==> src/rtl/score_draw_pkg.sv <==
// Shared constants and FSM state type for the score redraw sequencer.
package score_draw_pkg;

    localparam int GLYPH_W      = 20;
    localparam int GLYPH_H      = 16;
    localparam int GLYPH_PIXELS = GLYPH_W * GLYPH_H;
    localparam int GLYPH_ADDR_W = 12;

    localparam int          TENS_X_DEF    = 119;
    localparam int          UNITS_X_DEF   = 139;
    localparam int          ORIGIN_Y_DEF  = 0;
    localparam logic [2:0]  BG_COLOUR_DEF = 3'b000;

    typedef enum logic [2:0] {
        IDLE  = 3'd0,
        REQ   = 3'd1,
        TENS  = 3'd2,
        UNITS = 3'd3,
        FLUSH = 3'd4
    } state_e;

endpackage

==> src/rtl/score_draw_sequencer_if.sv <==
// Score control, arbiter handshake, glyph ROM and plot bus of the score redraw sequencer.
interface score_draw_sequencer_if;
    import score_draw_pkg::*;

    logic                    increment;
    logic                    clear_score;
    // draw_req is held while the sequencer wants the write port; a pixel moves
    // only in a cycle where draw_req and draw_gnt are both high, otherwise the walk stalls.
    logic                    draw_req;
    logic                    draw_gnt;
    logic [GLYPH_ADDR_W-1:0] rom_addr;
    logic [2:0]              rom_data;
    logic [7:0]              x;
    logic [6:0]              y;
    logic [2:0]              colour;
    logic                    plot;
    logic                    busy;
    logic [3:0]              score_tens;
    logic [3:0]              score_units;
    state_e                  state;

    modport master (
        output increment, clear_score, draw_gnt, rom_data,
        input  draw_req, rom_addr, x, y, colour, plot, busy, score_tens, score_units, state
    );

    modport slave (
        input  increment, clear_score, draw_gnt, rom_data,
        output draw_req, rom_addr, x, y, colour, plot, busy, score_tens, score_units, state
    );

endinterface

==> src/rtl/score_draw_sequencer_bcd_score_counter.sv <==
// Two-digit BCD score with wrap at 99; clear wins over increment; changed flags a new value.
module bcd_score_counter (
    input  logic       clk_i,
    input  logic       rst_i,
    input  logic       increment_i,
    input  logic       clear_i,
    output logic [3:0] tens_o,
    output logic [3:0] units_o,
    output logic       changed_o
);

    logic [3:0] tens_q, tens_d;
    logic [3:0] units_q, units_d;

    always_comb begin
        tens_d  = tens_q;
        units_d = units_q;
        if (clear_i) begin
            tens_d  = 4'd0;
            units_d = 4'd0;
        end else if (increment_i) begin
            if (units_q == 4'd9) begin
                units_d = 4'd0;
                tens_d  = (tens_q == 4'd9) ? 4'd0 : tens_q + 4'd1;
            end else begin
                units_d = units_q + 4'd1;
            end
        end
    end

    always_ff @(posedge clk_i) begin
        if (rst_i) begin
            tens_q  <= 4'd0;
            units_q <= 4'd0;
        end else begin
            tens_q  <= tens_d;
            units_q <= units_d;
        end
    end

    assign tens_o    = tens_q;
    assign units_o   = units_q;
    assign changed_o = (tens_d != tens_q) || (units_d != units_q);

endmodule

==> src/rtl/score_draw_sequencer.sv <==
// Owns the BCD score and walks the tens then units glyph through the shared ROM into the plot bus.
// Optional LEADING_ZERO_BLANK_EN: a zero tens digit is walked but plotted in BG_COLOUR.
module score_draw_sequencer
    import score_draw_pkg::*;
#(
    parameter int         TENS_X    = TENS_X_DEF,
    parameter int         UNITS_X   = UNITS_X_DEF,
    parameter int         ORIGIN_Y  = ORIGIN_Y_DEF,
    parameter logic [2:0] BG_COLOUR = BG_COLOUR_DEF
) (
    input  logic                  CLOCK_50,
    input  logic                  reset,
    score_draw_sequencer_if.slave bus
);

    localparam logic [7:0]              TENS_X_W   = 8'(TENS_X);
    localparam logic [7:0]              UNITS_X_W  = 8'(UNITS_X);
    localparam logic [6:0]              ORIGIN_Y_W = 7'(ORIGIN_Y);
    localparam logic [8:0]              LAST_PIX   = 9'(GLYPH_PIXELS - 1);
    localparam logic [4:0]              LAST_X     = 5'(GLYPH_W - 1);
    localparam logic [GLYPH_ADDR_W-1:0] PIX_W      = GLYPH_ADDR_W'(GLYPH_PIXELS);

    logic [3:0] score_tens, score_units;
    logic       score_changed;

    state_e     state_q, state_d;
    logic       dirty_q, dirty_d;
    logic [3:0] snap_tens_q, snap_tens_d;
    logic [3:0] snap_units_q, snap_units_d;
    logic [8:0] p_q, p_d;
    logic [4:0] xo_q, xo_d;
    logic [3:0] yo_q, yo_d;
    logic       plot_q, plot_d;
    logic [7:0] x_q, x_d;
    logic [6:0] y_q, y_d;
    logic       blank_q, blank_d;
    logic [3:0] digit_sel;

    bcd_score_counter u_score (
        .clk_i       (CLOCK_50),
        .rst_i       (reset),
        .increment_i (bus.increment),
        .clear_i     (bus.clear_score),
        .tens_o      (score_tens),
        .units_o     (score_units),
        .changed_o   (score_changed)
    );

    always_comb begin
        state_d      = state_q;
        dirty_d      = dirty_q | score_changed;
        snap_tens_d  = snap_tens_q;
        snap_units_d = snap_units_q;
        p_d          = p_q;
        xo_d         = xo_q;
        yo_d         = yo_q;
        plot_d       = 1'b0;
        x_d          = x_q;
        y_d          = y_q;
        blank_d      = blank_q;
        unique case (state_q)
            IDLE: begin
                if (dirty_q) begin
                    state_d      = REQ;
                    snap_tens_d  = score_tens;
                    snap_units_d = score_units;
                    // A change landing in the snapshot cycle must still trigger another redraw.
                    dirty_d      = score_changed;
                    p_d          = 9'd0;
                    xo_d         = 5'd0;
                    yo_d         = 4'd0;
                end
            end
            REQ: begin
                if (bus.draw_gnt) state_d = TENS;
            end
            TENS, UNITS: begin
                if (bus.draw_gnt) begin
                    plot_d = 1'b1;
                    x_d    = ((state_q == TENS) ? TENS_X_W : UNITS_X_W) + {3'b000, xo_q};
                    y_d    = ORIGIN_Y_W + {3'b000, yo_q};
`ifdef LEADING_ZERO_BLANK_EN
                    blank_d = (state_q == TENS) && (snap_tens_q == 4'd0);
`else
                    blank_d = 1'b0;
`endif
                    if (p_q == LAST_PIX) begin
                        p_d     = 9'd0;
                        xo_d    = 5'd0;
                        yo_d    = 4'd0;
                        state_d = (state_q == TENS) ? UNITS : FLUSH;
                    end else begin
                        p_d = p_q + 9'd1;
                        if (xo_q == LAST_X) begin
                            xo_d = 5'd0;
                            yo_d = yo_q + 4'd1;
                        end else begin
                            xo_d = xo_q + 5'd1;
                        end
                    end
                end
            end
            FLUSH:   state_d = IDLE;
            default: state_d = IDLE;
        endcase
    end

    always_ff @(posedge CLOCK_50) begin
        if (reset) begin
            state_q      <= IDLE;
            dirty_q      <= 1'b1;
            snap_tens_q  <= 4'd0;
            snap_units_q <= 4'd0;
            p_q          <= 9'd0;
            xo_q         <= 5'd0;
            yo_q         <= 4'd0;
            plot_q       <= 1'b0;
            x_q          <= 8'd0;
            y_q          <= 7'd0;
            blank_q      <= 1'b0;
        end else begin
            state_q      <= state_d;
            dirty_q      <= dirty_d;
            snap_tens_q  <= snap_tens_d;
            snap_units_q <= snap_units_d;
            p_q          <= p_d;
            xo_q         <= xo_d;
            yo_q         <= yo_d;
            plot_q       <= plot_d;
            x_q          <= x_d;
            y_q          <= y_d;
            blank_q      <= blank_d;
        end
    end

    // ROM data returns one cycle after the address, i.e. alongside the registered plot.
    assign digit_sel       = (state_q == UNITS) ? snap_units_q : snap_tens_q;
    assign bus.rom_addr    = {8'd0, digit_sel} * PIX_W + {3'd0, p_q};
    assign bus.colour      = plot_q ? (blank_q ? BG_COLOUR : bus.rom_data) : 3'b000;
    assign bus.plot        = plot_q;
    assign bus.x           = x_q;
    assign bus.y           = y_q;
    assign bus.draw_req    = (state_q == REQ) || (state_q == TENS) || (state_q == UNITS);
    assign bus.busy        = (state_q != IDLE);
    assign bus.score_tens  = score_tens;
    assign bus.score_units = score_units;
    assign bus.state       = state_q;

endmodule
==> src/flat_wrapper.sv <==
// flat-port wrapper written by rule: the top's interface ports become plain ports
module score_draw_sequencer_flat import score_draw_pkg::*;
#(
    parameter int         TENS_X    = TENS_X_DEF,
    parameter int         UNITS_X   = UNITS_X_DEF,
    parameter int         ORIGIN_Y  = ORIGIN_Y_DEF,
    parameter logic [2:0] BG_COLOUR = BG_COLOUR_DEF
)
  (CLOCK_50, reset, bus_increment, bus_clear_score, bus_draw_gnt, bus_rom_data, bus_draw_req, bus_rom_addr, bus_x, bus_y, bus_colour, bus_plot, bus_busy, bus_score_tens, bus_score_units, bus_state);
  score_draw_sequencer_if bus_i ();
  input  logic CLOCK_50;
  input  logic reset;
  input wire logic [$bits(bus_i.increment)-1:0] bus_increment;
  input wire logic [$bits(bus_i.clear_score)-1:0] bus_clear_score;
  input wire logic [$bits(bus_i.draw_gnt)-1:0] bus_draw_gnt;
  input wire logic [$bits(bus_i.rom_data)-1:0] bus_rom_data;
  output wire logic [$bits(bus_i.draw_req)-1:0] bus_draw_req;
  output wire logic [$bits(bus_i.rom_addr)-1:0] bus_rom_addr;
  output wire logic [$bits(bus_i.x)-1:0] bus_x;
  output wire logic [$bits(bus_i.y)-1:0] bus_y;
  output wire logic [$bits(bus_i.colour)-1:0] bus_colour;
  output wire logic [$bits(bus_i.plot)-1:0] bus_plot;
  output wire logic [$bits(bus_i.busy)-1:0] bus_busy;
  output wire logic [$bits(bus_i.score_tens)-1:0] bus_score_tens;
  output wire logic [$bits(bus_i.score_units)-1:0] bus_score_units;
  output wire logic [$bits(bus_i.state)-1:0] bus_state;
  assign bus_i.increment = bus_increment;
  assign bus_i.clear_score = bus_clear_score;
  assign bus_i.draw_gnt = bus_draw_gnt;
  assign bus_i.rom_data = bus_rom_data;
  assign bus_draw_req = bus_i.draw_req;
  assign bus_rom_addr = bus_i.rom_addr;
  assign bus_x = bus_i.x;
  assign bus_y = bus_i.y;
  assign bus_colour = bus_i.colour;
  assign bus_plot = bus_i.plot;
  assign bus_busy = bus_i.busy;
  assign bus_score_tens = bus_i.score_tens;
  assign bus_score_units = bus_i.score_units;
  assign bus_state = bus_i.state;
  score_draw_sequencer #(.TENS_X(TENS_X), .UNITS_X(UNITS_X), .ORIGIN_Y(ORIGIN_Y), .BG_COLOUR(BG_COLOUR)) u_core (.CLOCK_50(CLOCK_50), .reset(reset), .bus(bus_i));
endmodule
==> config.mk <==
export PLATFORM = ihp-sg13g2
export DESIGN_NAME = score_draw_sequencer_flat
export DESIGN_NICKNAME = d
export VERILOG_FILES = /design/src/rtl/score_draw_pkg.sv /design/src/rtl/score_draw_sequencer_if.sv /design/src/rtl/score_draw_sequencer_bcd_score_counter.sv /design/src/rtl/score_draw_sequencer.sv /design/src/flat_wrapper.sv
export SDC_FILE = /design/constraint.sdc
export NUM_CORES = 1
export LEC_CHECK = 0
export ABC_AREA = 1
export CAP_MARGIN = 15
export CORE_AREA = 25 25 123 126
export DETAILED_ROUTE_END_ITERATION = 8
export DIE_AREA = 0 0 148 151
export DONT_BUFFER_PORTS = 1
export PLACE_DENSITY = 0.71
export REMOVE_ABC_BUFFERS = 1
export SLEW_MARGIN = 15
export SYNTH_ARGS = -nofsm -noshare
export SYNTH_HDL_FRONTEND = slang
export SYNTH_HIERARCHICAL = 1
export SYNTH_SLANG_ARGS = --single-unit
==> constraint.sdc <==
create_clock -name CLOCK_50 -period 2 [get_ports CLOCK_50]
set_clock_uncertainty 0.15 [all_clocks]
set_input_delay 0.6 -clock CLOCK_50 [delete_from_list [all_inputs] [get_ports CLOCK_50]]
set_output_delay 0.6 -clock CLOCK_50 [all_outputs]
set_load 0.02 [all_outputs]
Word level (Yosys, flattened, before mapping)
Cells that the tools add are included.
{"block": "word_totals", "wordCells": 82, "reg_bits": 51, "inputBits": 8}
{"block": "op_classes", "n_reduce_logical": 13, "mux": 33, "addsub": 7, "bitwise": 2, "n_mul": 1, "eq_ne": 14}
{"op": "4-bit 2-to-1 mux", "n": 12}
{"op": "9-bit 2-to-1 mux", "n": 3}
{"op": "5-bit 2-to-1 mux", "n": 4}
{"op": "3-bit 2-to-1 mux", "n": 6}
{"op": "9-bit one-hot mux with 2 select lines", "n": 1}
{"op": "12-bit by 9-bit adder with 12-bit output", "n": 1}
{"op": "4-bit by 1-bit adder with 4-bit output, second input constant", "n": 3}
{"op": "5-bit one-hot mux with 2 select lines", "n": 1}
{"op": "9-bit by 1-bit adder with 9-bit output, second input constant", "n": 1}
{"op": "9-bit == test, second input constant", "n": 1}
{"op": "3-bit one-hot mux with 3 select lines", "n": 1}
{"op": "8-bit by 5-bit adder with 8-bit output", "n": 1}
{"op": "4-bit == test, second input constant", "n": 2}
{"op": "8-bit 2-to-1 mux", "n": 1}
{"op": "4-bit != test", "n": 2}
{"op": "4-bit one-hot mux with 2 select lines", "n": 1}
{"op": "4-bit AND reduction", "n": 2}
{"op": "3-bit by 2-bit == test with 1-bit output, second input constant", "n": 2}
{"op": "4-bit by 3-bit multiplier with 6-bit output, second input constant", "n": 1}
{"op": "5-bit by 1-bit adder with 5-bit output, second input constant", "n": 1}
{"op": "5-bit == test, second input constant", "n": 1}
{"op": "2-bit by 1-bit != test with 1-bit output, second input constant", "n": 2}
{"op": "2-bit != test, second input constant", "n": 2}
{"op": "2-bit AND reduction", "n": 2}
{"op": "11 further kinds", "n": 16}

Depth between registers and ports, before layout
Gate-level depths: netlist of run 1.
{"block": "depth", "ltp_word": 10, "depth_mapped": 13, "depth_no_buf": 13}

Modules after synthesis
Netlist of run 1, hierarchy kept.
{"module": "score_draw_sequencer", "area_per_inst_um2": 4272.9, "seq_area_each_um2": 2106.5, "cells_per_inst": 306, "n_inst": 1}
{"module": "bcd_score_counter", "area_per_inst_um2": 769.3, "seq_area_each_um2": 391.9, "cells_per_inst": 49, "n_inst": 1}

Worst setup path after synthesis of run 1
Ideal clock, no wire load.
{"block": "synth_path", "kind": "reg2out", "from": "register u_core.state_q[0] (netlist: u_core/bus.state[0])", "to": "output port bus_rom_addr[11]", "path_buffers": 1, "stages_incl_launch_ff": 12, "t_required_ns": 1.250, "arrival_ns": 1.218, "setup_slack_ns": 0.032, "path_cell_list": "dfrbpq_1 -> nand3_1 -> buf_4 -> nand2_1 -> nand2_2 -> nor2_2 -> a21oi_1 -> o21ai_1 -> nand3_1 -> nand2_1 -> nand2_1 -> nand2_1"}
{"block": "synth_between", "elab_chain_cells": 4}
{"item": "start: declaration", "line_no": "score_draw_sequencer.sv:26", "rtl": "state_e state_q, state_d;"}
{"item": "start signal: assignment", "line_no": "score_draw_sequencer.sv:122", "rtl": "state_q <= state_d;"}
{"item": "3-bit by 2-bit == test with 1-bit output", "line_no": "score_draw_sequencer.sv:137", "rtl": "assign digit_sel = (state_q == UNITS) ? snap_units_q : snap_tens_q;"}
{"item": "4-bit 2-to-1 mux", "line_no": "score_draw_sequencer.sv:137"}
{"item": "4-bit by 3-bit multiplier with 6-bit output", "line_no": "score_draw_sequencer.sv:138", "rtl": "assign bus.rom_addr = {8'd0, digit_sel} * PIX_W + {3'd0, p_q};"}
{"item": "12-bit by 9-bit adder with 12-bit output", "line_no": "score_draw_sequencer.sv:138"}
{"item": "end: declaration", "line_no": "flat_wrapper.sv:18", "rtl": "output wire logic [$bits(bus_i.rom_addr)-1:0] bus_rom_addr;"}
No other way between the ends.

Worst setup path in the final report of run 1
{"block": "layout_path", "from": "register u_core.state_q[2] (netlist: u_core/bus.state[2])", "to": "output port bus_rom_addr[11]"}
The elaborated chain is that of the path after synthesis.

==> impl_metrics.csv, run 1 <==
group,metric,value,unit
status,status,"finished with violations",
status,violations,"negative setup slack",
pwr,power_frac_seq,53.0,%
detailed_routing,firstDrtPassIters,4,
hold_path,hold_class,"reg2reg",
placement,placedCellCount,417,
synthesis,syn_inst,355,
pwr,p_int,0.00219,W
synthesis,syn-cell-area,5040,sq um
clocking,cts_tree,"done",
worst_setup_path,slowest_delay,0.20,ns
synthesis,yosys.area.top_type_share,49.6,%
worst_setup_path,critPathMaxFanout,4,
clocking,worstSkewPairLatency,0.24,ns
pwr,switching_share,32.7,%
worst_setup_path,worst_path_max_delay_cell,"dfrbpq_2",
layout,drive_above_1_share,13.5,%
detailed_routing,metal3WireLength,4.15,mm
pwr,p_leak,247,nW
pwr,p_sw,0.00107,W
global_route,antenna_found_initial,0,
synthesis,yosys.area_share.simple,23.9,%
floorplan,rows,26,
detailed_routing,dr_wl_metal4,168,um
worst_setup_path,worst_setup_path_start_kind,"register",
clocking,clockRootBuffer,"buf_4",
floorplan,coreArea,9580,sq um
detailed_routing,drt_wl_total,9.26,mm
synthesis,ys_seq_area_share,49.6,%
floorplan,dieArea,22300,sq um
floorplan,tapCellCount,0,
clocking,ctsLongestPathBuffers,2,
floorplan,initial_core_util,52.7,%
synthesis,synthMuxAreaShare,0.360,%
clocking,htreeDepth,3,
job,drv_cap,0,
detailed_routing,viasPerCell,5.34,
synthesis,synth_compound_area_share,12.9,%
sta,fanout_violations,0,
placement,dpl.hpwl,7.21,mm
clocking,cts_buffers,9,
clocking,clkTransAtPathRegs,0.05,ns
global_route,grt_use_total,5.83,%
worst_setup_path,crit_start,"u_core/bus.state[2]$_SDFFE_PP0P_",
placement,gp_congestion,0.517,
global_route,grt_max_degree,9,
worst_setup_path,path_class,"reg2out",
worst_setup_path,r2r_start,"u_core/bus.state[0]$_SDFFE_PP0P_",
placement,pre_cts_ws,-0.105,ns
sta,worst_pin_slew,0.247,ns
synthesis,yosysTopAreaCell,"dfrbpq_1",
global_route,grt-ovfl-total,0,
clocking,cts_sinks,51,
synthesis,synth_area_leaders,"dfrbpq_1 50%, nand2_1 7.3%, a21oi_1 6.3%, o21ai_1 6.3%, inv_1 5.6%",
sta,finalSetupViolCount,4,
pwr,clkPwrFrac,12.1,%
sta,grt_setup_unrepaired,"yes",
worst_setup_path,cp_common_cell,"nand2_2",
sta,min_period_over_period,112,%
pwr,ir_drop,0.00422,V
sta,final.setup.worst_slack,-0.248,ns
sta,max-slew-margin-rel,90.2,%
floorplan,io_pins,52,
synthesis,synthXorXnorAreaFrac,4.61,%
layout,fin_cells,443,
detailed_routing,drc_errors,0,
synthesis,synth-seq-cells,51,
sta,finalHoldViolCount,0,
detailed_routing,vias,2367,
layout,fill_cells,540,
sta,fmax,445,MHz
hold_path,hp-start,"u_core/snap_tens_q[3]$_SDFFE_PP0P_",
pwr,p_per_area,555,nW/um^2
sta,fin_tns_setup,-0.665,ns
synthesis,synthFlopType,"dfrbpq_1",
layout,area_growth,16.7,%
worst_setup_path,r2r_slack,0.24,ns
worst_setup_path,cp-end-kind,"output pin",
sta,finalCriticalPeriod,2.25,ns
placement,numPortBuffers,0,
pwr,power_frac_comb,34.9,%
synthesis,syn_avg_cell_area,14.2,sq um
synthesis,ys_types,27,
global_route,grt_pass1_wl,14.3,mm
detailed_routing,ant_nets,0,
synthesis,yosys_warnings,5,
layout,nNetsFinal,448,
global_route,grt_pass1_vias,2303,
floorplan,die-height,151,um
sta,slew_viol_final,0,
detailed_routing,routedWlPerCell,20.9,um
detailed_routing,drt-metal2-wl,4.95,mm
floorplan,die_w,148,um
worst_setup_path,required,1.25,ns
worst_setup_path,critPathArrivalTime,1.50,ns
worst_setup_path,cp_cell_sequence,"buf_1 > nor2_2 > nand3_1 > nand2_2 > nand2_2 > nand2_2 > nor2_2 > o21ai_1 > nand3_1 > nand2_1 > nand2_2 > nand2_2",
detailed_routing,drtIter0Drc,217,
layout,diodes,0,
synthesis,synth_comb_area_leader,"simple AND/OR/NAND/NOR gates",
==> critical path: cells and delay by family, from the launching register on <==
family | cells | cell delay [ns]
buffers and inverters | 1 | 0.08
flip-flops | 1 | 0.20
AND/OR/NAND/NOR | 10 | 0.84
AO/OA/AOI/OAI | 1 | 0.15
==> cells in the final DEF (no fill, tap or decap), drive strengths merged <==
cell type | synthesis | routed
nor2 | 40 | 40
buf | 15 | 47
nor3 | 18 | 18
xor2 | 4 | 4
a221oi | 1 | 1
nor4 | 2 | 2
inv | 53 | 58
nand2 | 56 | 56
nor2b | 10 | 10
nand3 | 12 | 12
nand3b | 1 | 1
and3 | 2 | 2
nand2b | 3 | 3
nand4 | 1 | 1
a21oi | 35 | 35
mux2 | 1 | 1
tiehi | 2 | 51
tielo | 1 | 3
o21ai | 35 | 35
dfrbpq | 51 | 51
xnor2 | 12 | 12
==> metrics by stage <==
stage | util [%] | power [W] | hold WS [ns] | cell area, sq um
after floorplan | - | 0.00243 | 0.121 | 5300
after detailed placement | 57.3 | 0.00275 | 0.143 | 5490
after global placement | 57.3 | 0.00273 | 0.140 | 5490
after CTS | 60.6 | 0.00323 | 0.156 | 5800
final | 61.4 | 0.00326 | 0.154 | 5880
after global routing | 61.4 | 0.00347 | 0.183 | 5880
==> registers in the layout, summed over array words and instances, names as in the netlist <==
signal,cells
u_core/snap_units_q,4
u_core/bus.plot,1
u_core/dirty_q,1
u_core/u_score/units_o,4
u_core/snap_tens_q,4
u_core/yo_q,4
u_core/xo_q,5
u_core/bus.state,3
u_core/p_q,9
u_core/u_score/tens_o,4
u_core/bus.x,8
u_core/bus.y,4
==> power by group through the flow <==
stage / sequential (W) / clock, W / combinational [W]
after floorplan: 0.00174 / 0 / 0.000695
after global placement: 0.00174 / 0 / 0.000992
after detailed placement: 0.00174 / 0 / 0.00100
after CTS: 0.00173 / 0.000408 / 0.00109
after global routing: 0.00175 / 0.000449 / 0.00127
final: 0.00173 / 0.000394 / 0.00114
==> synthesized netlist by cell type (all sizes together), types with 3 or more instances <==
master  instances
nand2          56
inv            53
dfrbpq         51
nor2           40
a21oi          35
o21ai          35
nor3           18
buf            15
nand3          12
xnor2          12
nor2b          10
xor2            4
nand2b          3
==> cell type report <==
cell class / instances / area (sq um) / share of cell area (%)
Clock buffer: 9 / 131 / 2.22
Clock inverter: 5 / 27.2 / 0.463
Inverter: 53 / 305 / 5.18
Multi-Input combinational cell: 233 / 2200 / 37.4
Sequential cell: 51 / 2500 / 42.6
Tie cell: 54 / 392 / 6.66
Timing Repair Buffer: 38 / 325 / 5.52
==> timing repair <==
item                       CTS  global route
setup buffers                9             5
setup endpoints to repair    5             5
pin swaps                    9            13
gates resized for setup     25            10
hold buffers                 0             0
==> logic make-up after synthesis <==
kind of cell | Yosys count
and+or+nand+nor | 145
other | 3
xor gates and xnor gates | 16
muxes | 1
AOI/OAI and AO/OA | 71
buffers and inverters | 68
DFF | 51
==> path summary, 6_finish.rpt <==
path | end | cells past startpoint
setup reg to reg | u_core/bus.x[5]$_SDFFE_PP0P_ | 11
hold / removal | u_core/snap_tens_q[3]$_SDFFE_PP0P_ | 2
setup / recovery | bus_rom_addr[11] | 12
hold reg to reg | u_core/snap_tens_q[3]$_SDFFE_PP0P_ | 2
==> per-layer routing <==
metal | share of wire (%) | vias up | GRT usage, %
Metal1 | - | 1288 | -
Metal2 | 53 | 1034 | 14.3
Metal3 | 45 | 45 | 9.59
Metal4 | 1.8 | 0 | 0
Metal5 | 0 | - | 0
No activity file was read; power rests on OpenSTA's default activity.
==> inputs of run 2 (changes only) <==
--- a/config.mk
+++ b/config.mk
@@ -7,11 +7,10 @@
 export LEC_CHECK = 0
 export ABC_AREA = 1
 export CAP_MARGIN = 15
-export CORE_AREA = 25 25 123 126
+export CORE_AREA = 18 18 140 143
 export DETAILED_ROUTE_END_ITERATION = 8
-export DIE_AREA = 0 0 148 151
+export DIE_AREA = 0 0 158 161
 export DONT_BUFFER_PORTS = 1
-export PLACE_DENSITY = 0.71
 export REMOVE_ABC_BUFFERS = 1
 export SLEW_MARGIN = 15
 export SYNTH_ARGS = -nofsm -noshare
==> impl_metrics.csv, run 2 (same netlist as run 1, synthesis figures left out) <==
group,metric,value,unit
global_route,antenna_found_initial,0,
sta,slew_viol_final,0,
sta,finalSetupViolCount,4,
global_route,grt-ovfl-total,0,
hold_path,hold_depth,2,
worst_setup_path,path_class,"reg2out",
floorplan,initial_core_util,34.3,%
status,violations,"negative setup slack",
layout,diodes,0,
floorplan,rows,32,
layout,largest_register,"u_core/p_q",
detailed_routing,firstDrtPassIters,4,
global_route,grt_pass1_wl,14.5,mm
layout,area_growth,16.2,%
sta,final.setup.worst_slack,-0.237,ns
placement,placedCellCount,419,
clocking,htreeDepth,3,
job,drv_cap,0,
sta,min_period_over_period,112,%
floorplan,dieArea,25400,sq um
pwr,p_leak,562,nW
clocking,worstSkewPairLatency,0.24,ns
detailed_routing,metal3WireLength,4.13,mm
floorplan,die_w,158,um
worst_setup_path,critPathMaxFanout,4,
sta,max-slew-margin-rel,90.6,%
detailed_routing,vias,2379,
floorplan,tapCellCount,0,
clocking,cts_sinks,51,
layout,fill_cells,968,
clocking,cts_buffers,9,
detailed_routing,dr_wl_metal4,121,um
placement,gp_congestion,0.532,
layout,layout_common_cells,"55 x inv_1, 51 x tiehi, 48 x dfrbpq_1",
detailed_routing,drt_wl_total,9.06,mm
layout,fin_cells,448,
layout,drive_above_1_share,11.8,%
global_route,grt_max_degree,9,
hold_path,hold_class,"reg2reg",
detailed_routing,drc_errors,0,
global_route,grt_use_total,5.05,%
placement,dpl.hpwl,7.20,mm
pwr,ir_drop,0.00528,V
detailed_routing,viasPerCell,5.31,
worst_setup_path,cp-end-kind,"output pin",
clocking,clkTransAtPathRegs,0.05,ns
placement,dpl_cell_area,5510,sq um
worst_setup_path,worst_setup_path_start_kind,"register",
floorplan,io_pins,52,
layout,final_common_cell,"inv_1",
pwr,total_power,0.00323,W
detailed_routing,routedWlPerCell,20.2,um
sta,grt_setup_unrepaired,"yes",
sta,fanout_violations,0,
placement,numPortBuffers,0,
clocking,ctsLongestPathBuffers,2,
sta,fmax,447,MHz
layout,stdcell_area,5860,sq um
sta,finalHoldViolCount,0,
floorplan,coreArea,14700,sq um
worst_setup_path,required,1.25,ns
clocking,cts_tree,"done",
layout,post-route-util,39.9,%
worst_setup_path,critPathArrivalTime,1.49,ns
worst_setup_path,reg2regPathDepth,11,
sta,finalCriticalPeriod,2.24,ns
layout,nNetsFinal,453,
detailed_routing,ant_nets,0,
floorplan,die-height,161,um
detailed_routing,drt-metal2-wl,4.82,mm
status,status,"finished with violations",
pwr,p_per_area,551,nW/um^2
clocking,clockRootBuffer,"buf_4",
layout,largest_reg_flops,9,
detailed_routing,drtIter0Drc,111,
global_route,grt_pass1_vias,2440,
sta,worst_pin_slew,0.235,ns
placement,pre_cts_ws,-0.0723,ns
[run 2: cell count changes in the layout (fill, tap and decap cells not counted), sizes merged]
cell	before	now
buf	47	52
[run 2: path summary, 6_finish.rpt]
check | start | end | slack, ns
max | u_core/bus.state[2]$_SDFFE_PP0P_ | bus_rom_addr[9] | -0.24
min | u_core/snap_tens_q[1]$_SDFFE_PP0P_ | u_core/snap_tens_q[1]$_SDFFE_PP0P_ | 0.16
max reg2reg | u_core/p_q[0]$_SDFFE_PP0P_ | u_core/yo_q[3]$_SDFFE_PP0P_ | 0.37
min reg2reg | u_core/snap_tens_q[1]$_SDFFE_PP0P_ | u_core/snap_tens_q[1]$_SDFFE_PP0P_ | 0.16
[run 2: through the flow]
stage	hold WS, ns	TNS (ns)
floorplan	0.121	-0.171
global route	0.180	-1.41
finish	0.164	-0.764
CTS	0.158	-0.665
global placement	0.145	0
detailed placement	0.145	-0.106
[run 2: worst max-delay path: stages (launching register included)]
cell      delay [ns]
dfrbpq_2        0.20
buf_1           0.06
buf_1           0.08
nor2_2          0.09
nand3_1         0.10
nand2_2         0.09
nand2_2         0.06
nand2_2         0.05
nor2_2          0.04
o21ai_1         0.14
buf_1           0.11
xor2_1          0.11
buf_2           0.11
[run 2: what timing repair did]
item	in CTS	in global routing
setup buffers	8	8
setup endpoints to repair	5	5
resized for setup	19	7
hold buffers	0	0
pin swaps	12	10
[run 2: per-layer routing]
| metal | part of all wire, % | GRT usage, % |
|---|---|---|
| Metal2 | 53 | 12.2 |
| Metal3 | 46 | 8.32 |
| Metal4 | 1.3 | 0 |
| Metal5 | 0 | 0 |
[run 2: report_power, final]
group,switching [W],total [W],internal (W)
Sequential,0.000108,0.00172,0.00162
Combinational,0.000726,0.00111,0.000385
Clock,0.000220,0.000394,0.000173
[run 2: layout make-up]
type                    count  area [sq um]  area share, %
inverters                  53           305           5.20
clock inverters             5          27.2          0.465
clock buffers               9           131           2.23
tie cells                  54           392           6.69
flip-flops and latches     51          2500           42.7
multi-input cells         233          2170           37.1
repair buffers             43           327           5.57
==> inputs of run 3 (changes only) <==
--- a/config.mk
+++ b/config.mk
@@ -12,6 +12,7 @@
 export DIE_AREA = 0 0 158 161
 export DONT_BUFFER_PORTS = 1
 export REMOVE_ABC_BUFFERS = 1
+export SETUP_SLACK_MARGIN = 0.5
 export SLEW_MARGIN = 15
 export SYNTH_ARGS = -nofsm -noshare
 export SYNTH_HDL_FRONTEND = slang
==> impl_metrics.csv, run 3 (same netlist as run 1, synthesis figures left out) <==
group,metric,value,unit
status,status,"finished with violations",
status,violations,"negative setup slack",
layout,nNetsFinal,479,
sta,fanout_violations,0,
detailed_routing,vias,2484,
floorplan,initial_core_util,34.3,%
global_route,antenna_found_initial,0,
layout,final_common_cell,"tiehi",
detailed_routing,drtIter0Drc,104,
placement,numPortBuffers,0,
job,drv_cap,0,
floorplan,rows,32,
clocking,ctsLongestPathBuffers,2,
worst_setup_path,r2r_slack,0.39,ns
detailed_routing,drt-metal2-wl,5.29,mm
global_route,grt_use_total,5.12,%
floorplan,tapCellCount,0,
placement,dpl_cell_area,5510,sq um
sta,final.setup.worst_slack,-0.288,ns
floorplan,coreArea,14700,sq um
layout,diodes,0,
floorplan,die-height,161,um
floorplan,die_w,158,um
worst_setup_path,critPathArrivalTime,1.54,ns
layout,largest_register,"u_core/p_q",
sta,finalCriticalPeriod,2.29,ns
layout,area_growth,25.4,%
worst_setup_path,worst_setup_path_start_kind,"register",
hold_path,hp-start,"u_core/snap_tens_q[1]$_SDFFE_PP0P_",
detailed_routing,dr_wl_metal4,249,um
detailed_routing,drt_wl_total,9.78,mm
clocking,worstSkewPairLatency,0.24,ns
global_route,grt_max_degree,9,
clocking,cts_sinks,51,
worst_setup_path,required,1.25,ns
floorplan,io_pins,52,
sta,max-slew-margin-rel,89.8,%
clocking,clkTransAtPathRegs,0.05,ns
worst_setup_path,crit_start,"u_core/bus.state[2]$_SDFFE_PP0P_",
clocking,cts_tree,"done",
clocking,cts_buffers,9,
clocking,clockRootBuffer,"buf_4",
detailed_routing,firstDrtPassIters,4,
detailed_routing,routedWlPerCell,20.6,um
pwr,ir_drop,0.00907,V
layout,fill_cells,932,
pwr,p_leak,543,nW
worst_setup_path,reg2regPathDepth,16,
pwr,total_power,0.00351,W
detailed_routing,metal3WireLength,4.24,mm
layout,layout_common_cells,"51 x tiehi, 46 x inv_1, 45 x dfrbpq_1",
hold_path,hold_class,"reg2reg",
detailed_routing,viasPerCell,5.24,
worst_setup_path,path_class,"reg2out",
worst_setup_path,cp-end-kind,"output pin",
placement,gp_congestion,0.532,
sta,fmax,437,MHz
worst_setup_path,crit_end,"bus_rom_addr[10]",
worst_setup_path,critPathMaxFanout,7,
placement,dpl.hpwl,7.20,mm
clocking,cts_hold_buf,0,
sta,grt_setup_unrepaired,"yes",
global_route,grt_pass1_wl,14.7,mm
layout,drive_above_1_share,23.2,%
sta,worst_pin_slew,0.256,ns
detailed_routing,drc_errors,0,
sta,slew_viol_final,0,
pwr,p_per_area,556,nW/um^2
floorplan,dieArea,25400,sq um
layout,largest_reg_flops,9,
sta,finalSetupViolCount,5,
sta,finalHoldViolCount,0,
worst_setup_path,r2r-end,"u_core/p_q[7]$_SDFFE_PP0P_",
layout,stdcell_area,6330,sq um
global_route,grt-ovfl-total,0,
worst_setup_path,r2r_start,"u_core/bus.state[2]$_SDFFE_PP0P_",
sta,min_period_over_period,114,%
detailed_routing,ant_nets,0,
clocking,htreeDepth,3,
global_route,grt_pass1_vias,2448,
[run 3: cell count changes in the layout (fill, tap and decap cells not counted), moves of 7 or more]
cell,change
nand2_2,+7
inv_1,-9
nand2_1,-7
nor2_1,-8
buf_2,+13
inv_2,+8
nor2_2,+8
[run 3: layout make-up]
| class | count | area [sq um] | share of cell area (%) |
|---|---|---|---|
| Clock buffer | 9 | 131 | 2.07 |
| Inverter | 53 | 325 | 5.13 |
| Multi-Input combinational cell | 233 | 2300 | 36.3 |
| Timing Repair Buffer | 69 | 644 | 10.2 |
| Tie cell | 54 | 392 | 6.20 |
| Clock inverter | 5 | 27.2 | 0.430 |
| Sequential cell | 51 | 2510 | 39.7 |
[run 3: metal layers]
metal / share of wire [%] / up-vias / GRT usage [%]
Metal1: - / 1354 / -
Metal2: 54 / 1076 / 12.6
Metal3: 43 / 54 / 8.32
Metal4: 2.5 / 0 / 0
Metal5: 0 / - / 0
[run 3: worst max-delay path: stages, from the launching register on]
cell	delay, ns
dfrbpq_2	0.20
inv_2	0.04
nand3_1	0.07
buf_2	0.12
buf_2	0.08
nand2_2	0.03
o21ai_1	0.08
buf_1	0.09
buf_2	0.08
inv_2	0.03
nand2b_1	0.08
inv_1	0.06
a21oi_2	0.08
nand2_2	0.04
xor2_1	0.10
buf_2	0.11
[run 3: per-stage QoR]
stage	instances	hold WS [ns]	utilization (%)	setup TNS [ns]	worst slack [ns]
floorplan	391	0.121	-	-0.171	-0.0925
global placement	419	0.145	37.5	0	0.0213
detailed placement	419	0.145	37.5	-0.106	-0.0723
CTS	442	0.158	39.8	-0.665	-0.224
global route	474	0.180	43.1	-1.60	-0.418
finish	474	0.164	43.1	-0.911	-0.288
[run 3: timing repair]
| item | in CTS | in global routing |
|---|---|---|
| gates cloned | 0 | 0 |
| pin swaps | 15 | 36 |
| endpoints found under the hold margin | 0 | 0 |
| setup buffers | 9 | 32 |
| endpoints found under the setup margin | 25 | 30 |
| resized for setup | 33 | 59 |
[run 3: worst min-delay path by stage]
stage               slack [ns]                            endpoint  depth (start not counted)
floorplan                 0.12  u_core/snap_tens_q[3]$_SDFFE_PP0P_                          2
global placement          0.15  u_core/snap_tens_q[3]$_SDFFE_PP0P_                          2
detailed placement        0.15  u_core/snap_tens_q[3]$_SDFFE_PP0P_                          2
CTS                       0.16  u_core/snap_tens_q[3]$_SDFFE_PP0P_                          2
global route              0.18  u_core/snap_tens_q[1]$_SDFFE_PP0P_                          2
finish                    0.16  u_core/snap_tens_q[1]$_SDFFE_PP0P_                          2
[run 3: where the power goes]
group / total (W) / switching [W] / internal [W]
logic: 0.00139 / 0.000824 / 0.000567
registers: 0.00173 / 0.000109 / 0.00162
clock network: 0.000394 / 0.000220 / 0.000173
